<file path="src/rtl/zpu_wb_gpio.sv">
// Wishbone pipelined-mode GPIO slave: data/direction registers, synchronised pads,
// per-pin edge interrupts with polarity select, and programmable ack wait states.
module zpu_wb_gpio #(
  parameter int GPIO_WIDTH  = 32,
  parameter int WAIT_STATES = 0,
  parameter int SYNC_STAGES = 2
) (
  input  logic                  clk,
  input  logic                  rst,
  input  logic                  wb_cyc,
  input  logic                  wb_stb,
  input  logic                  wb_we,
  input  logic [31:0]           wb_adr,
  input  logic [31:0]           wb_dat_i,
  input  logic [3:0]            wb_sel,
  output logic [31:0]           wb_dat_o,
  output logic                  wb_ack,
  output logic                  wb_stall,
  input  logic [GPIO_WIDTH-1:0] gpioin,
  output logic [GPIO_WIDTH-1:0] gpioout,
  output logic [GPIO_WIDTH-1:0] gpiodir,
  output logic                  irq
);

  typedef logic [GPIO_WIDTH-1:0] gpio_t;
  typedef enum logic [1:0] {S_IDLE, S_WAIT, S_ACK} state_e;

  localparam logic [2:0] WAIT_LOAD = (WAIT_STATES > 0) ? 3'(WAIT_STATES - 1) : 3'd0;
  localparam logic [2:0] A_DIN  = 3'd0;
  localparam logic [2:0] A_OUT  = 3'd1;
  localparam logic [2:0] A_DIR  = 3'd2;
  localparam logic [2:0] A_EN   = 3'd3;
  localparam logic [2:0] A_POL  = 3'd4;
  localparam logic [2:0] A_STAT = 3'd5;

  function automatic gpio_t merge_lanes(input gpio_t old, input logic [31:0] data,
                                        input logic [3:0] sel);
    logic [31:0] mask;
    mask = {{8{sel[3]}}, {8{sel[2]}}, {8{sel[1]}}, {8{sel[0]}}};
    return (old & ~mask[GPIO_WIDTH-1:0]) | (data[GPIO_WIDTH-1:0] & mask[GPIO_WIDTH-1:0]);
  endfunction

  state_e      state_q, state_d;
  logic [2:0]  cnt_q, cnt_d;
  logic [2:0]  adr_q;
  logic        we_q;
  logic [31:0] dat_q;
  logic [3:0]  sel_q;
  logic        ack_q, stall_q, irq_q;
  logic [31:0] dat_o_q;

  gpio_t out_q, out_d, dir_q, dir_d, en_q, en_d, pol_q, pol_d, stat_q, stat_d;
  gpio_t sync_q [SYNC_STAGES];
  gpio_t hist_q;
  gpio_t din, edge_set, clr;

  logic        commit, wr;
  logic [2:0]  cur_adr;
  logic        cur_we;
  logic [31:0] cur_dat, rdata, rdata_d;
  logic [3:0]  cur_sel;

  // Only the word offset is decoded; the remaining address bits are don't-care.
  logic unused_adr;
  assign unused_adr = ^{wb_adr[31:5], wb_adr[1:0]};

  // With zero wait states the commit happens on the accepting edge, so the live bus
  // fields must be used instead of the not-yet-latched copies.
  always_comb begin
    if (state_q == S_IDLE) begin
      cur_adr = wb_adr[4:2];
      cur_we  = wb_we;
      cur_dat = wb_dat_i;
      cur_sel = wb_sel;
    end else begin
      cur_adr = adr_q;
      cur_we  = we_q;
      cur_dat = dat_q;
      cur_sel = sel_q;
    end
  end

  // NOTE: every signal driven here gets a default first so no latch is inferred.
  always_comb begin
    state_d = state_q;
    cnt_d   = cnt_q;
    commit  = 1'b0;
    case (state_q)
      S_IDLE: begin
        if (wb_cyc && wb_stb) begin
          if (WAIT_STATES > 0) begin
            state_d = S_WAIT;
            cnt_d   = WAIT_LOAD;
          end else begin
            state_d = S_ACK;
            commit  = 1'b1;
          end
        end
      end
      S_WAIT: begin
        if (!wb_cyc) begin
          state_d = S_IDLE;
        end else if (cnt_q == 3'd0) begin
          state_d = S_ACK;
          commit  = 1'b1;
        end else begin
          cnt_d = cnt_q - 3'd1;
        end
      end
      S_ACK:   state_d = S_IDLE;
      default: state_d = S_IDLE;
    endcase
  end

  assign din      = sync_q[SYNC_STAGES-1];
  assign edge_set = (din & ~hist_q & pol_q) | (~din & hist_q & ~pol_q);
  assign wr       = commit && cur_we;

  always_comb begin
    out_d = out_q;
    dir_d = dir_q;
    en_d  = en_q;
    pol_d = pol_q;
    clr   = '0;
    if (wr) begin
      case (cur_adr)
        A_OUT:   out_d = merge_lanes(out_q, cur_dat, cur_sel);
        A_DIR:   dir_d = merge_lanes(dir_q, cur_dat, cur_sel);
        A_EN:    en_d  = merge_lanes(en_q, cur_dat, cur_sel);
        A_POL:   pol_d = merge_lanes(pol_q, cur_dat, cur_sel);
        A_STAT:  clr   = merge_lanes('0, cur_dat, cur_sel);
        default: ;
      endcase
    end
    // A fresh edge in the same cycle as a write-1-to-clear keeps the bit set.
    stat_d = (stat_q & ~clr) | edge_set;
  end

  always_comb begin
    case (cur_adr)
      A_DIN:   rdata = 32'(din);
      A_OUT:   rdata = 32'(out_q);
      A_DIR:   rdata = 32'(dir_q);
      A_EN:    rdata = 32'(en_q);
      A_POL:   rdata = 32'(pol_q);
      A_STAT:  rdata = 32'(stat_q);
      default: rdata = 32'd0;
    endcase
    rdata_d = cur_we ? 32'd0 : rdata;
  end

  // NOTE: sequential state uses non-blocking assignments so every flop samples
  // pre-edge values regardless of statement order.
  always_ff @(posedge clk or negedge rst) begin
    if (!rst) begin
      state_q <= S_IDLE;
      cnt_q   <= 3'd0;
      adr_q   <= 3'd0;
      we_q    <= 1'b0;
      dat_q   <= 32'd0;
      sel_q   <= 4'd0;
      ack_q   <= 1'b0;
      stall_q <= 1'b0;
      dat_o_q <= 32'd0;
    end else begin
      state_q <= state_d;
      cnt_q   <= cnt_d;
      ack_q   <= (state_d == S_ACK);
      stall_q <= (state_d != S_IDLE);
      if (state_q == S_IDLE && wb_cyc && wb_stb) begin
        adr_q <= wb_adr[4:2];
        we_q  <= wb_we;
        dat_q <= wb_dat_i;
        sel_q <= wb_sel;
      end
      if (commit) dat_o_q <= rdata_d;
    end
  end

  always_ff @(posedge clk or negedge rst) begin
    if (!rst) begin
      out_q  <= '0;
      dir_q  <= '0;
      en_q   <= '0;
      pol_q  <= '0;
      stat_q <= '0;
      irq_q  <= 1'b0;
    end else begin
      out_q  <= out_d;
      dir_q  <= dir_d;
      en_q   <= en_d;
      pol_q  <= pol_d;
      stat_q <= stat_d;
      irq_q  <= |(stat_q & en_q);
    end
  end

  // NOTE: the synchroniser and edge history are reset too, so no spurious edge is
  // seen on the first cycles after reset.
  always_ff @(posedge clk or negedge rst) begin
    if (!rst) begin
      for (int i = 0; i < SYNC_STAGES; i++) sync_q[i] <= '0;
      hist_q <= '0;
    end else begin
      sync_q[0] <= gpioin;
      for (int i = 1; i < SYNC_STAGES; i++) sync_q[i] <= sync_q[i-1];
      hist_q <= din;
    end
  end

  assign wb_dat_o = dat_o_q;
  assign wb_ack   = ack_q;
  assign wb_stall = stall_q;
  assign gpioout  = out_q;
  assign gpiodir  = dir_q;
  assign irq      = irq_q;

endmodule

</file>
<file path="config.mk">
export PLATFORM = asap7
export DESIGN_NAME = zpu_wb_gpio
export DESIGN_NICKNAME = d
export VERILOG_FILES = /design/src/rtl/zpu_wb_gpio.sv
export SDC_FILE = /design/constraint.sdc
export NUM_CORES = 1
export LEC_CHECK = 0
export ABC_AREA = 1
export BUFFER_PORTS_ARGS = -buffer_cell BUFx2_ASAP7_75t_R
export CAP_MARGIN = 40
export CORE_ASPECT_RATIO = 0.8
export CORE_MARGIN = 1.5
export CORE_UTILIZATION = 51
export CORNER = BC
export DETAILED_ROUTE_END_ITERATION = 6
export GPL_ROUTABILITY_DRIVEN = 0
export PLACE_DENSITY = 0.75
export SLEW_MARGIN = 25
export SYNTH_ARGS = -nofsm -noshare
export SYNTH_HDL_FRONTEND = slang
export SYNTH_SLANG_ARGS = --single-unit
export TNS_END_PERCENT = 10
</file>
<file path="constraint.sdc">
# times in ps, capacitances in fF
create_clock -name clk -period 270 [get_ports clk]
set_input_delay 13.5 -clock clk [delete_from_list [all_inputs] [get_ports clk]]
set_output_delay 13.5 -clock clk [all_outputs]
set_load 1 [all_outputs]
</file>
<file path="asap7_excerpts/config.mk">
# From asap7/config.mk (excerpt)
# A value set with ?= is a default, which the design's own settings replace.
export DONT_USE_CELLS          = *x1p*_ASAP7* *xp*_ASAP7*
export DONT_USE_CELLS          += SDF* ICG*
export PLACE_DENSITY ?= 0.60
export MIN_ROUTING_LAYER       ?= M2
export MIN_CLK_ROUTING_LAYER   ?= M4
export MAX_ROUTING_LAYER       ?= M7
</file>
<file path="asap7_excerpts/tech.lef">
# From asap7/lef/asap7_tech_1x_201209.lef (excerpt)
LAYER M1
  TYPE ROUTING ;
  DIRECTION VERTICAL ;
  PITCH 0.036 ;
  WIDTH 0.018 ;
END M1
LAYER M2
  TYPE ROUTING ;
  DIRECTION HORIZONTAL ;
  WIDTH 0.018 ;
  PITCH 0.045 0.036 ;
END M2
LAYER M3
  TYPE ROUTING ;
  DIRECTION VERTICAL ;
  PITCH 0.036 ;
  WIDTH 0.018 ;
END M3
LAYER M4
  TYPE ROUTING ;
  DIRECTION HORIZONTAL ;
  PITCH 0.048 ;
  WIDTH 0.024 ;
END M4
LAYER M5
  TYPE ROUTING ;
  DIRECTION VERTICAL ;
  PITCH 0.048 ;
  WIDTH 0.024 ;
END M5
LAYER M6
  TYPE ROUTING ;
  DIRECTION HORIZONTAL ;
  PITCH 0.064 ;
  WIDTH 0.032 ;
END M6
LAYER M7
  TYPE ROUTING ;
  DIRECTION VERTICAL ;
  PITCH 0.064 ;
  WIDTH 0.032 ;
  TYPE ROUTING ;
  DIRECTION VERTICAL ;
END M7
# From asap7/lef/asap7sc7p5t_28_R_1x_220121a.lef (excerpt)
SITE asap7sc7p5t
  CLASS CORE ;
  SIZE 0.054 BY 0.270 ;
END asap7sc7p5t
</file>
<file path="asap7_excerpts/setRC.tcl">
# From asap7/setRC.tcl (excerpt)
# kohm/um and fF/um, for estimates until the routed wires are extracted.
set_layer_rc -layer M2 -resistance 4.62311E-02 -capacitance 1.84542E-01
set_layer_rc -layer M3 -resistance 3.63251E-02 -capacitance 1.53955E-01
set_layer_rc -layer M4 -resistance 2.03083E-02 -capacitance 1.89434E-01
set_layer_rc -layer M5 -resistance 1.93005E-02 -capacitance 1.71593E-01
set_layer_rc -layer M6 -resistance 1.18619E-02 -capacitance 1.76146E-01
set_layer_rc -layer M7 -resistance 1.25311E-02 -capacitance 1.47030E-01
set_wire_rc -signal -resistance 3.23151E-02 -capacitance 1.73323E-01
set_wire_rc -clock -resistance 5.13971E-02 -capacitance 1.44549E-01
</file>
<file path="asap7_excerpts/cells.lib">
/* An excerpt, not the whole library; the values are those that the flow read. It holds, for a
   selection of cell families, the type with the most instances after synthesis (run 1). It also
   covers part of the worst setup path after synthesis (run 1). Some of that path's arcs have their
   delay table, with only the index points near the path's slews and loads. The other tables are
   samples, cut to their first index points. All files have the units and conditions of the first.
   Other cells, attributes and tables are omitted. */
/* asap7/lib/NLDM/asap7sc7p5t_AO_RVT_FF_nldm_211120.lib.gz */
library (asap7sc7p5t_AO_RVT_FF_nldm_211120) {
  delay_model : table_lookup;
  capacitive_load_unit (1,ff);
  leakage_power_unit : "1pW";
  time_unit : "1ps";
  voltage_unit : "1V";
  input_threshold_pct_fall : 50;
  input_threshold_pct_rise : 50;
  nom_temperature : 0;
  nom_voltage : 0.77;
  output_threshold_pct_fall : 50;
  output_threshold_pct_rise : 50;
  slew_lower_threshold_pct_fall : 10;
  slew_lower_threshold_pct_rise : 10;
  slew_upper_threshold_pct_fall : 90;
  slew_upper_threshold_pct_rise : 90;
  operating_conditions (PVT_0P77V_0C) {
    process : 1;
    temperature : 0;
    voltage : 0.77;
  }
  cell (AO21x1_ASAP7_75t_R) {
    area : 0.08748;
    leakage_power () {
      value : 82.0151;
    }
    pin (Y) {
      direction : output;
      function : "(A1 * A2) + (B)";
      max_capacitance : 46.08;
    }
    pin (A1) {
      direction : input;
      capacitance : 0.620008;
    }
    pin (A2) {
      direction : input;
      capacitance : 0.634173;
    }
    pin (B) {
      direction : input;
      capacitance : 0.634463;
    }
  }
}
/* asap7/lib/NLDM/asap7sc7p5t_INVBUF_RVT_FF_nldm_220122.lib.gz */
library (asap7sc7p5t_INVBUF_RVT_FF_nldm_211120) {
  lu_table_template (delay_template_7x7_x1) {
    variable_1 : input_net_transition;
    variable_2 : total_output_net_capacitance;
  }
  cell (BUFx6f_ASAP7_75t_R) {
    area : 0.1458;
    pin (Y) {
      direction : output;
      function : "A";
      max_capacitance : 184.32;
      timing () {
        related_pin : "A";
        timing_sense : positive_unate;
        timing_type : combinational;
        cell_rise (delay_template_7x7_x1) {
          index_1 ("5, 10, 20");
          index_2 ("5.76, 11.52");
          values ( \
            "12.8783, 15.8158", \
            "14.4453, 17.3573", \
            "17.0001, 19.9247" \
          );
        }
      }
    }
    pin (A) {
      direction : input;
      capacitance : 1.33316;
    }
  }
  cell (INVx1_ASAP7_75t_R) {
    area : 0.04374;
    leakage_power () {
      value : 32.6162;
    }
    pin (Y) {
      direction : output;
      function : "!A";
      max_capacitance : 46.08;
    }
    pin (A) {
      direction : input;
      capacitance : 0.683716;
    }
  }
}
/* asap7/lib/NLDM/asap7sc7p5t_OA_RVT_FF_nldm_211120.lib.gz */
library (asap7sc7p5t_OA_RVT_FF_nldm_211120) {
  cell (OAI21x1_ASAP7_75t_R) {
    area : 0.11664;
    leakage_power () {
      value : 91.5746;
    }
    pin (Y) {
      direction : output;
      function : "(!A1 * !A2) + (!B)";
      max_capacitance : 46.08;
    }
    pin (A1) {
      direction : input;
      capacitance : 1.23921;
    }
    pin (A2) {
      direction : input;
      capacitance : 1.07892;
    }
    pin (B) {
      direction : input;
      capacitance : 1.37889;
    }
  }
}
/* asap7/lib/NLDM/asap7sc7p5t_SIMPLE_RVT_FF_nldm_211120.lib.gz */
library (asap7sc7p5t_SIMPLE_RVT_FF_nldm_250407) {
  lu_table_template (delay_template_7x7) {
    variable_1 : input_net_transition;
    variable_2 : total_output_net_capacitance;
  }
  cell (AND3x1_ASAP7_75t_R) {
    area : 0.08748;
    pin (Y) {
      direction : output;
      function : "(A * B * C)";
      max_capacitance : 46.08;
      timing () {
        related_pin : "B";
        timing_sense : positive_unate;
        timing_type : combinational;
        cell_rise (delay_template_7x7) {
          index_1 ("10, 20, 40");
          index_2 ("0.72, 1.44, 2.88");
          values ( \
            "17.7186, 20.3156, 24.7689", \
            "19.5793, 22.1907, 26.653", \
            "22.2795, 24.9614, 29.5257" \
          );
        }
      }
    }
    pin (A) {
      direction : input;
      capacitance : 0.653322;
    }
    pin (B) {
      direction : input;
      capacitance : 0.612447;
    }
    pin (C) {
      direction : input;
      capacitance : 0.645417;
    }
  }
  cell (NAND2x1_ASAP7_75t_R) {
    area : 0.08748;
    cell_leakage_power : 73.0228;
    leakage_power () {
      value : 73.0228;
    }
    pin (Y) {
      direction : output;
      function : "(!A) + (!B)";
      max_capacitance : 46.08;
      timing () {
        related_pin : "B";
        timing_sense : negative_unate;
        timing_type : combinational;
        cell_fall (delay_template_7x7) {
          index_1 ("5, 10, 20, 40");
          index_2 ("1.44, 2.88, 5.76");
          values ( \
            "6.60964, 9.56679, 15.401", \
            "8.04685, 11.0664, 16.9149", \
            "9.95867, 13.8238, 19.9753", \
            "12.2779, 17.3905, 25.3686" \
          );
        }
      }
    }
    pin (A) {
      direction : input;
      capacitance : 1.07898;
    }
    pin (B) {
      direction : input;
      capacitance : 1.08055;
    }
  }
  cell (NOR2x1_ASAP7_75t_R) {
    area : 0.08748;
    pin (Y) {
      direction : output;
      function : "(!A * !B)";
      max_capacitance : 46.08;
      timing () {
        related_pin : "B";
        timing_sense : negative_unate;
        timing_type : combinational;
        cell_rise (delay_template_7x7) {
          index_1 ("10, 20, 40");
          index_2 ("0.72, 1.44");
          values ( \
            "7.35075, 9.4301", \
            "9.11875, 11.9025", \
            "11.4874, 15.1058" \
          );
        }
      }
    }
    pin (A) {
      direction : input;
      capacitance : 1.08944;
    }
    pin (B) {
      direction : input;
      capacitance : 1.10419;
    }
  }
}
/* asap7/lib/NLDM/asap7sc7p5t_SEQ_RVT_FF_nldm_220123.lib */
library (asap7sc7p5t_SEQ_RVT_FF_nldm_220123) {
  power_lut_template (passive_power_template_7x1) {
    variable_1 : input_transition_time;
  }
  cell (DFFASRHQNx1_ASAP7_75t_R) {
    area : 0.37908;
    leakage_power () {
      value : 190.671;
    }
    pin (QN) {
      direction : output;
      function : "IQN";
      max_capacitance : 46.08;
    }
    pin (CLK) {
      direction : input;
      capacitance : 0.503152;
      internal_power () {
        when : "(!D * !RESETN * !SETN * !QN)";
        rise_power (passive_power_template_7x1) {
          index_1 ("5, 10, 20");
          values ( \
            "0.3345, 0.32966, 0.324972" \
          );
        }
      }
    }
    pin (D) {
      direction : input;
      capacitance : 0.623429;
    }
    pin (RESETN) {
      direction : input;
      capacitance : 0.802909;
    }
    pin (SETN) {
      direction : input;
      capacitance : 1.16446;
    }
    ff (IQN,IQNN) {
      clear : "!SETN";
      clocked_on : "CLK";
      next_state : "!D";
      preset : "!RESETN";
    }
  }
}
</file>
Cells and area after synthesis (run 1), for the excerpt's cell types
{"cell_type": "INVx1", "count": 337, "total_area_um2": 14.740}
{"cell_type": "DFFASRHQNx1", "count": 335, "total_area_um2": 126.992}
{"cell_type": "AO21x1", "count": 228, "total_area_um2": 19.945}
{"cell_type": "NAND2x1", "count": 203, "total_area_um2": 17.758}
{"cell_type": "OAI21x1", "count": 189, "total_area_um2": 22.045}
{"cell_type": "NOR2x1", "count": 76, "total_area_um2": 6.648}
{"cell_type": "AND3x1", "count": 5, "total_area_um2": 0.437}
{"cell_type": "BUFx6f", "count": 4, "total_area_um2": 0.583}
{"cell_type": "other types (19)", "count": 459, "total_area_um2": 58.495}
{"cell_type": "total", "count": 1836, "total_area_um2": 267.645}

Slew, load and delay along the worst setup path after synthesis (run 1)
Ideal clock, no wire load.
{"block": "synth_path_start", "kind": "register -> register", "launch_clock_arrival_ps": 0.0}
{"cell_type": "DFFASRHQNx1", "arc": "CLK -> QN", "edge_in_out": "rise -> fall", "input_slew_ps": 0.0, "fanout": 1, "output_load_fF": 1.33, "arc_delay_ps": 38.3, "t_out_ps": 38.3}
{"cell_type": "BUFx6f", "arc": "A -> Y", "edge_in_out": "fall -> fall", "input_slew_ps": 18.3, "fanout": 9, "output_load_fF": 11.08, "arc_delay_ps": 20.1, "t_out_ps": 58.4}
{"cell_type": "NAND2x2", "arc": "A -> Y", "edge_in_out": "fall -> rise", "input_slew_ps": 13.0, "fanout": 4, "output_load_fF": 4.10, "arc_delay_ps": 14.1, "t_out_ps": 72.5}
{"cell_type": "INVx2", "arc": "A -> Y", "edge_in_out": "rise -> fall", "input_slew_ps": 18.4, "fanout": 2, "output_load_fF": 3.58, "arc_delay_ps": 10.5, "t_out_ps": 83.0}
{"cell_type": "BUFx3", "arc": "A -> Y", "edge_in_out": "fall -> fall", "input_slew_ps": 13.0, "fanout": 10, "output_load_fF": 9.14, "arc_delay_ps": 21.8, "t_out_ps": 104.8}
{"cell_type": "NOR2x1", "arc": "B -> Y", "edge_in_out": "fall -> rise", "input_slew_ps": 18.2, "fanout": 1, "output_load_fF": 1.24, "arc_delay_ps": 10.7, "t_out_ps": 115.5}
{"cell_type": "AOI21x1", "arc": "B -> Y", "edge_in_out": "rise -> fall", "input_slew_ps": 13.8, "fanout": 2, "output_load_fF": 1.73, "arc_delay_ps": 9.5, "t_out_ps": 125.1}
{"cell_type": "INVx1", "arc": "A -> Y", "edge_in_out": "fall -> rise", "input_slew_ps": 14.4, "fanout": 5, "output_load_fF": 3.03, "arc_delay_ps": 14.5, "t_out_ps": 139.6}
{"cell_type": "AND3x1", "arc": "B -> Y", "edge_in_out": "rise -> rise", "input_slew_ps": 21.0, "fanout": 1, "output_load_fF": 0.69, "arc_delay_ps": 19.6, "t_out_ps": 159.2}
{"cell_type": "BUFx3", "arc": "A -> Y", "edge_in_out": "rise -> rise", "input_slew_ps": 9.6, "fanout": 7, "output_load_fF": 7.05, "arc_delay_ps": 18.7, "t_out_ps": 177.9}
{"cell_type": "BUFx6f", "arc": "A -> Y", "edge_in_out": "rise -> rise", "input_slew_ps": 17.2, "fanout": 10, "output_load_fF": 10.77, "arc_delay_ps": 18.8, "t_out_ps": 196.7}
{"cell_type": "NAND2x1", "arc": "B -> Y", "edge_in_out": "rise -> fall", "input_slew_ps": 14.3, "fanout": 3, "output_load_fF": 3.67, "arc_delay_ps": 13.9, "t_out_ps": 210.6}
{"cell_type": "OAI21x1", "arc": "A1 -> Y", "edge_in_out": "fall -> rise", "input_slew_ps": 20.6, "fanout": 1, "output_load_fF": 0.62, "arc_delay_ps": 11.4, "t_out_ps": 222.1}
{"block": "synth_path_end", "arrival_ps": 222.1, "required_ps": 254.8, "slack_ps": 32.7}

==> results of run 1 <==
## repair_timing
| action | in CTS | in global routing |
|---|---|---|
| setup endpoints to repair | 0 | 31 |
| hold buffers | 309 | 1 |
| endpoints found under the hold margin | 183 | 1 |
| resized for setup | 0 | 1 |
| setup buffers | 0 | 1 |
## cells in the final DEF, fill, tap and decap left out
cell type and count:
BUFx6f_ASAP7_75t_R 21, INVx2_ASAP7_75t_R 2, NAND2x2_ASAP7_75t_R 11, AO32x1_ASAP7_75t_R 1, NAND3x2_ASAP7_75t_R 1, CKINVDCx5p33_ASAP7_75t_R 1
INVx1_ASAP7_75t_R 336, TIEHIx1_ASAP7_75t_R 335, OA21x2_ASAP7_75t_R 40, BUFx16f_ASAP7_75t_R 16, INVx5_ASAP7_75t_R 1, NAND3x1_ASAP7_75t_R 199
OAI21x1_ASAP7_75t_R 189, AND3x1_ASAP7_75t_R 4, DFFASRHQNx1_ASAP7_75t_R 335, NOR2x2_ASAP7_75t_R 3, BUFx24_ASAP7_75t_R 3, AO22x1_ASAP7_75t_R 16
NAND2x1_ASAP7_75t_R 201, INVx3_ASAP7_75t_R 4, XNOR2x2_ASAP7_75t_R 1, AND2x2_ASAP7_75t_R 6, AND4x1_ASAP7_75t_R 32, AND3x2_ASAP7_75t_R 3
BUFx8_ASAP7_75t_R 5, BUFx3_ASAP7_75t_R 50, BUFx2_ASAP7_75t_R 487, OR4x1_ASAP7_75t_R 5, AOI21x1_ASAP7_75t_R 5, BUFx12_ASAP7_75t_R 3
AO21x1_ASAP7_75t_R 228, NOR2x1_ASAP7_75t_R 73, NOR3x1_ASAP7_75t_R 32
## where the power goes
group / leakage (nW) / internal, W / switching (W)
sequential: 40.7 / 0.00204 / 0.000164
combinational: 117 / 0.000760 / 0.00113
clock: 7.01 / 0.000714 / 0.000663
## per-stage QoR
stage               std cells  power [W]  setup TNS (ps)  area [um2]
global placement         2494    0.00400               0         301
detailed placement       2494    0.00402               0         301
global route             2837    0.00563          -0.639         331
finish                   2837    0.00547               0         331
CTS                      2835    0.00547               0         331
floorplan                2170    0.00357               0         282
## final cells by class
type	count	area [um2]
Clock inverter	5	0.642
Tap cell	188	5.48
Clock buffer	27	6.82
Sequential cell	335	127
Tie cell	335	14.7
Inverter	339	14.9
Timing Repair Buffer	558	44.1
Fill cell	2657	187
Multi-Input combinational cell	1050	117
## layer usage
layer	part of all wire (%)	routed length [um]	global-route usage, %
M4	14	888	2.81
M6	0	0	0
M3	47	3070	22.5
M5	2.3	151	1.53
M7	0	0	0
M2	37	2460	30.0
## cells by family (layout without fill, tap and decap cells)
kind of cell	Yosys count	after routing	synth area share [%]
compound gates	479	479	18.3
buf+inv	450	929	8.81
xor+xnor	1	1	0.0599
other cells	1	335	0.0163
flops	335	335	47.4
simple gates	570	570	25.4
## state kept, by name (all words and copies together) (netlist names)
name and count:
dat_q 32, din 32, en_q 32, gpiodir 32
gpioout 32, hist_q 32, pol_q 32, stat_q 32
sync_q 32, wb_dat_o 32, sel_q 4, adr_q 3
cnt_q 3, irq 1, state_q 1, wb_ack 1
wb_stall 1, we_q 1
## worst max-delay path: cells and delay by family, from the launching register on
family	cells	cell delay, ps
AO/OA/AOI/OAI	2	38
AND/OR/NAND/NOR	3	89
flip-flops	1	52
buffers and inverters	3	53
## worst max-delay path by stage
stage          slack [ps]            to  depth (start not counted)
5_1_grt              -0.6  wb_dat_o[21]                         10
6_report                6      pol_q[6]                          8
3_3_place_gp           16      pol_q[6]                          9
3_5_place_dp           12    gpioout[7]                          9
4_1_cts                 7    gpioout[5]                          9
2_1_floorplan          33     pol_q[16]                         12
==> metrics.cfg, run 1 <==
[synth]
synthDominantCellAreaShare_pct = 47.4
yosys.cell_count.top_type = INVx1_ASAP7_75t_R
yosysWarningCount = 1
postSynthCellCount = 1836
post-synth-top-area-cell = DFFASRHQNx1_ASAP7_75t_R
yosys.cell_types.count = 27
main_synth_ff_type = DFFASRHQNx1_ASAP7_75t_R
total_standard_cell_area_after_synthesis_um2 = 268
ys_top_cells_by_area = DFFASRHQNx1_ASAP7_75t_R (47%), NAND3x1_ASAP7_75t_R (12%), OAI21x1_ASAP7_75t_R (8.2%)
synth.avg_cell_area_um2 = 0.146
synth-seq-area-share_pct = 47.4
netlist_top_cells_count = INVx1_ASAP7_75t_R (337), DFFASRHQNx1_ASAP7_75t_R (335), AO21x1_ASAP7_75t_R (228)
async_reset_ff_share_pct = 100
postSynthRegisterBits = 335

[finish]
num-nets-final = 2743
final_core_utilization_pct = 63.9
area_growth_pct = 23.7
number_of_antenna_cells_inserted = 0
layout-drive-gt1-share_pct = 24.8

[drt]
drtPass1Iterations = 4
total_number_of_vias = 20000
drt-total-wl_um = 6560
post_drt_wl_per_cell_um = 2.31
number_of_violations_reported_at_the_end_of_detailed_routing_iteration_0 = 551
route.detailed.drc = 0
final_antenna_net_count = 0
vias_per_cell = 7.04

[power_and_ir_drop]
ir_drop_mv = 6.50
power_leakage_nw = 164
powerDensity_nw_per_um2 = 16500

[cts]
worstSkewPairLatency_ps = 69
clk_pin_slew_worst_paths_ps = 20
ctsLongestPathBuffers = 3
tritoncts_clock_tree = built
clock_tree.htree_level_count = 1
tritoncts.num_buffers = 19
cts_sinks = 335
cts_root_buf = BUFx8_ASAP7_75t_R

[sta]
final_period_util_pct = 97.8
finalHoldViolCount = 3
final_max_slew_viol_count = 0
worst_slew_margin_rel_pct = 47.7
timing.hold.ws_ps = -1.02
tightest_slew_ps = 167
clock.fmax_mhz = 3790
timing.final.ws_setup_ps = 5.87
timing.clock.skew_ps = 7.80
setup_viol = 0
post-route-min-period_ps = 264

[grt]
largest_net_degree_at_the_start_of_global_routing = 82
grt_remaining_overflow = 0
via_count_of_the_first_global_routing_pass = 17800
track_usage_pct = 11.6
first_pass_grt_wire_length_um = 10100

[worst_setup_path]
worst_r2r_endpoint = pol_q[6]
worst_ep_arrival_time_ps = 314
cell_type_of_the_slowest_stage_on_the_worst_timing_path = DFFASRHQNx1_ASAP7_75t_R
worst_setup_path_startpoint = wb_ack
rrSetupSlack_ps = 6
crit_required_ps = 320
crit-reg2reg-launch = wb_ack
startpoint_type = flop
crit_path_cell_trace = BUFx3 > AND3x2 > INVx1 > OAI21x1 > AND3x2 > BUFx6f > NAND2x1 > OAI21x1
crit_path_max_fanout = 28
timing.critical_path.to_type = flop
worstRegToRegCells = 8
max_stage_delay_ps = 52
criticalPathCategory = reg2reg

[die]
die_area_um2 = 672
core.rowCount = 75
floorplan.die.height_um = 23.5
initial_utilization_pct = 51.6
num_io_pins = 204
floorplan.die.width_um = 28.6
design.core.area_um2 = 518

[placed_design]
numPortBuffers = 174
worst_slack_after_detailed_placement_ps = 12.5
detailed_place_hpwl_um = 4680

[outcome]
violations_in_the_final_reports = hold timing
outcome = complete, but fails checks

[worst_hold_path]
worstHoldPathType = in2async

[flow_run]
max_cap_violations = 0

(Power assumes the default switching activity.)
==> inputs of run 2 (changes only) <==
--- a/config.mk
+++ b/config.mk
@@ -8,13 +8,15 @@
 export ABC_AREA = 1
 export BUFFER_PORTS_ARGS = -buffer_cell BUFx2_ASAP7_75t_R
 export CAP_MARGIN = 40
+export CELL_PAD_IN_SITES_DETAIL_PLACEMENT = 0
+export CELL_PAD_IN_SITES_GLOBAL_PLACEMENT = 1
 export CORE_ASPECT_RATIO = 0.8
 export CORE_MARGIN = 1.5
-export CORE_UTILIZATION = 51
+export CORE_UTILIZATION = 49
 export CORNER = BC
 export DETAILED_ROUTE_END_ITERATION = 6
 export GPL_ROUTABILITY_DRIVEN = 0
-export PLACE_DENSITY = 0.75
+export PLACE_DENSITY = 0.86
 export SLEW_MARGIN = 25
 export SYNTH_ARGS = -nofsm -noshare
 export SYNTH_HDL_FRONTEND = slang
==> metrics.cfg, run 2 (synthesis results as in run 1) <==
[finish]
layout-drive-gt1-share_pct = 25.0
layout.cells.most_common_list = BUFx2_ASAP7_75t_R (495), INVx1_ASAP7_75t_R (336), DFFASRHQNx1_ASAP7_75t_R (335), TIEHIx1_ASAP7_75t_R (335), AO21x1_ASAP7_75t_R (228)
area_growth_pct = 24.5
num-nets-final = 2748
final_area_um2 = 333
fillers = 2797
mostFrequentLayoutCell = BUFx2_ASAP7_75t_R
number_of_antenna_cells_inserted = 0

[grt]
grt_remaining_overflow = 0
global_route.usage.m2_pct = 29.1
via_count_of_the_first_global_routing_pass = 17600
globalRoutem3Util_pct = 21.9
most_crowded_layer_gr = M2
first_pass_grt_wire_length_um = 10100
track_usage_pct = 11.4
largest_net_degree_at_the_start_of_global_routing = 82
use_m4_pct = 3.84

[sta]
final_max_slew_viol_count = 0
setup_viol = 1
timing.clock.skew_ps = 6.37
tightest_slew_ps = 177
worst_slew_margin_rel_pct = 44.8
timing.hold.ws_ps = 1.98
clock.fmax_mhz = 3700
timing.final.ws_setup_ps = -0.206
post-route-min-period_ps = 270
final_period_util_pct = 100
fin_setup_tns_ps = -0.206
rsz0062_at_grt = yes
finalHoldViolCount = 0

[worst_setup_path]
worst_setup_path_startpoint = state_q[0]
cell_type_of_the_slowest_stage_on_the_worst_timing_path = DFFASRHQNx1_ASAP7_75t_R
criticalPathCategory = reg2reg
startpoint_type = flop
crit_required_ps = 330
worst_ep_arrival_time_ps = 330
crit-reg2reg-launch = state_q[0]
max_stage_delay_ps = 50
worstRegToRegCells = 9
crit_path_cell_trace = BUFx3 > AOI21x1 > INVx1 > NAND2x2 > BUFx24 > AND3x1 > BUFx10 > AND4x1 > OAI21x1
timing.critical_path.to_type = flop
crit_path_max_fanout = 51

[drt]
drtPass1Iterations = 4
route.detailed.drc = 0
post_drt_wl_per_cell_um = 2.36
drt-total-wl_um = 6710
vias_per_cell = 7.02
total_number_of_vias = 20000
number_of_violations_reported_at_the_end_of_detailed_routing_iteration_0 = 460
final_antenna_net_count = 0

[outcome]
outcome = complete, but fails checks
violations_in_the_final_reports = setup timing

[cts]
cts_post_setup_buffers_inserted = 0
cts_sinks = 335
tritoncts_clock_tree = built
cts_root_buf = BUFx8_ASAP7_75t_R
clock_tree.htree_level_count = 1
tritoncts.num_buffers = 19
ctsLongestPathBuffers = 3
clk_pin_slew_worst_paths_ps = 14
worstSkewPairLatency_ps = 69

[die]
initial_utilization_pct = 50.0
core.rowCount = 76
design.core.area_um2 = 535
floorplan.die.height_um = 23.9
floorplan.die.width_um = 29.1
die_area_um2 = 696
num_io_pins = 204

[placed_design]
numPortBuffers = 174
placed_cell_area_um2 = 301
detailed_place_hpwl_um = 4640

[flow_run]
max_cap_violations = 0

[worst_hold_path]
worstHoldPathType = in2async

[power_and_ir_drop]
ir_drop_mv = 6.58
powerDensity_nw_per_um2 = 16700
power_leakage_nw = 166
finalPower_w = 0.00556

run 2: cell types whose count changed in the layout (fill, tap and decap cells not counted), sizes merged:
cell,delta
BUF,+5
INV,+1
run 2: final cells by class:
type	instances	area [um2]	area share (%)
Tap cell	191	5.57	1.67
Tie cell	335	14.7	4.40
Clock inverter	6	0.787	0.236
Multi-Input combinational cell	1050	117	35.2
Clock buffer	27	7.19	2.16
Timing Repair Buffer	563	45.7	13.7
Inverter	339	14.9	4.47
Sequential cell	335	127	38.1
run 2: final timing paths:
path	end	slack, ps
max in group asynchronous	din[14]	196
setup reg to reg	stat_q[26]	-0.2
hold / removal	gpioout[28]	2
min in group clk	sync_q[62]	4
hold reg to reg	din[6]	29
setup / recovery	stat_q[26]	-0.2
run 2: per-layer routing:
| layer | part of all wire (%) | vias to the layer above | routed length (um) |
|---|---|---|---|
| M1 | - | 7155 | - |
| M2 | 38 | 11200 | 2540 |
| M3 | 46 | 1488 | 3070 |
| M4 | 14 | 163 | 940 |
| M5 | 2.4 | 0 | 158 |
| M6 | 0 | 0 | 0 |
| M7 | 0 | - | 0 |
run 2: what timing repair did:
action,in CTS,in global routing
pin swaps,0,0
hold buffers,319,2
gates resized for setup,1,6
hold endpoints to repair,155,2
endpoints found under the setup margin,4,75
run 2: power by group:
group	leakage [nW]	total [W]	switching (W)	internal, W
Combinational	118	0.00190	0.00114	0.000769
Clock	7.57	0.00145	0.000686	0.000763
Sequential	40.7	0.00220	0.000167	0.00204
Total	166	0.00556	0.00199	0.00357
run 2: critical path, delay by kind of cell, from the launching register on:
kind / cells / cell delay (ps)
buffers and inverters: 4 / 88
AOI/OAI and AO/OA: 2 / 19
DFF: 1 / 50
and+or+nand+nor: 3 / 74
run 2: metrics by stage:
stage / util [%] / cells / setup WS [ps]
after floorplan: - / 2170 / 32.7
after global placement: 56.2 / 2490 / 7.66
after detailed placement: 56.2 / 2490 / 5.11
after CTS: 62.1 / 2842 / 2.09
after global routing: 62.2 / 2846 / -4.96
final: 62.2 / 2846 / -0.206
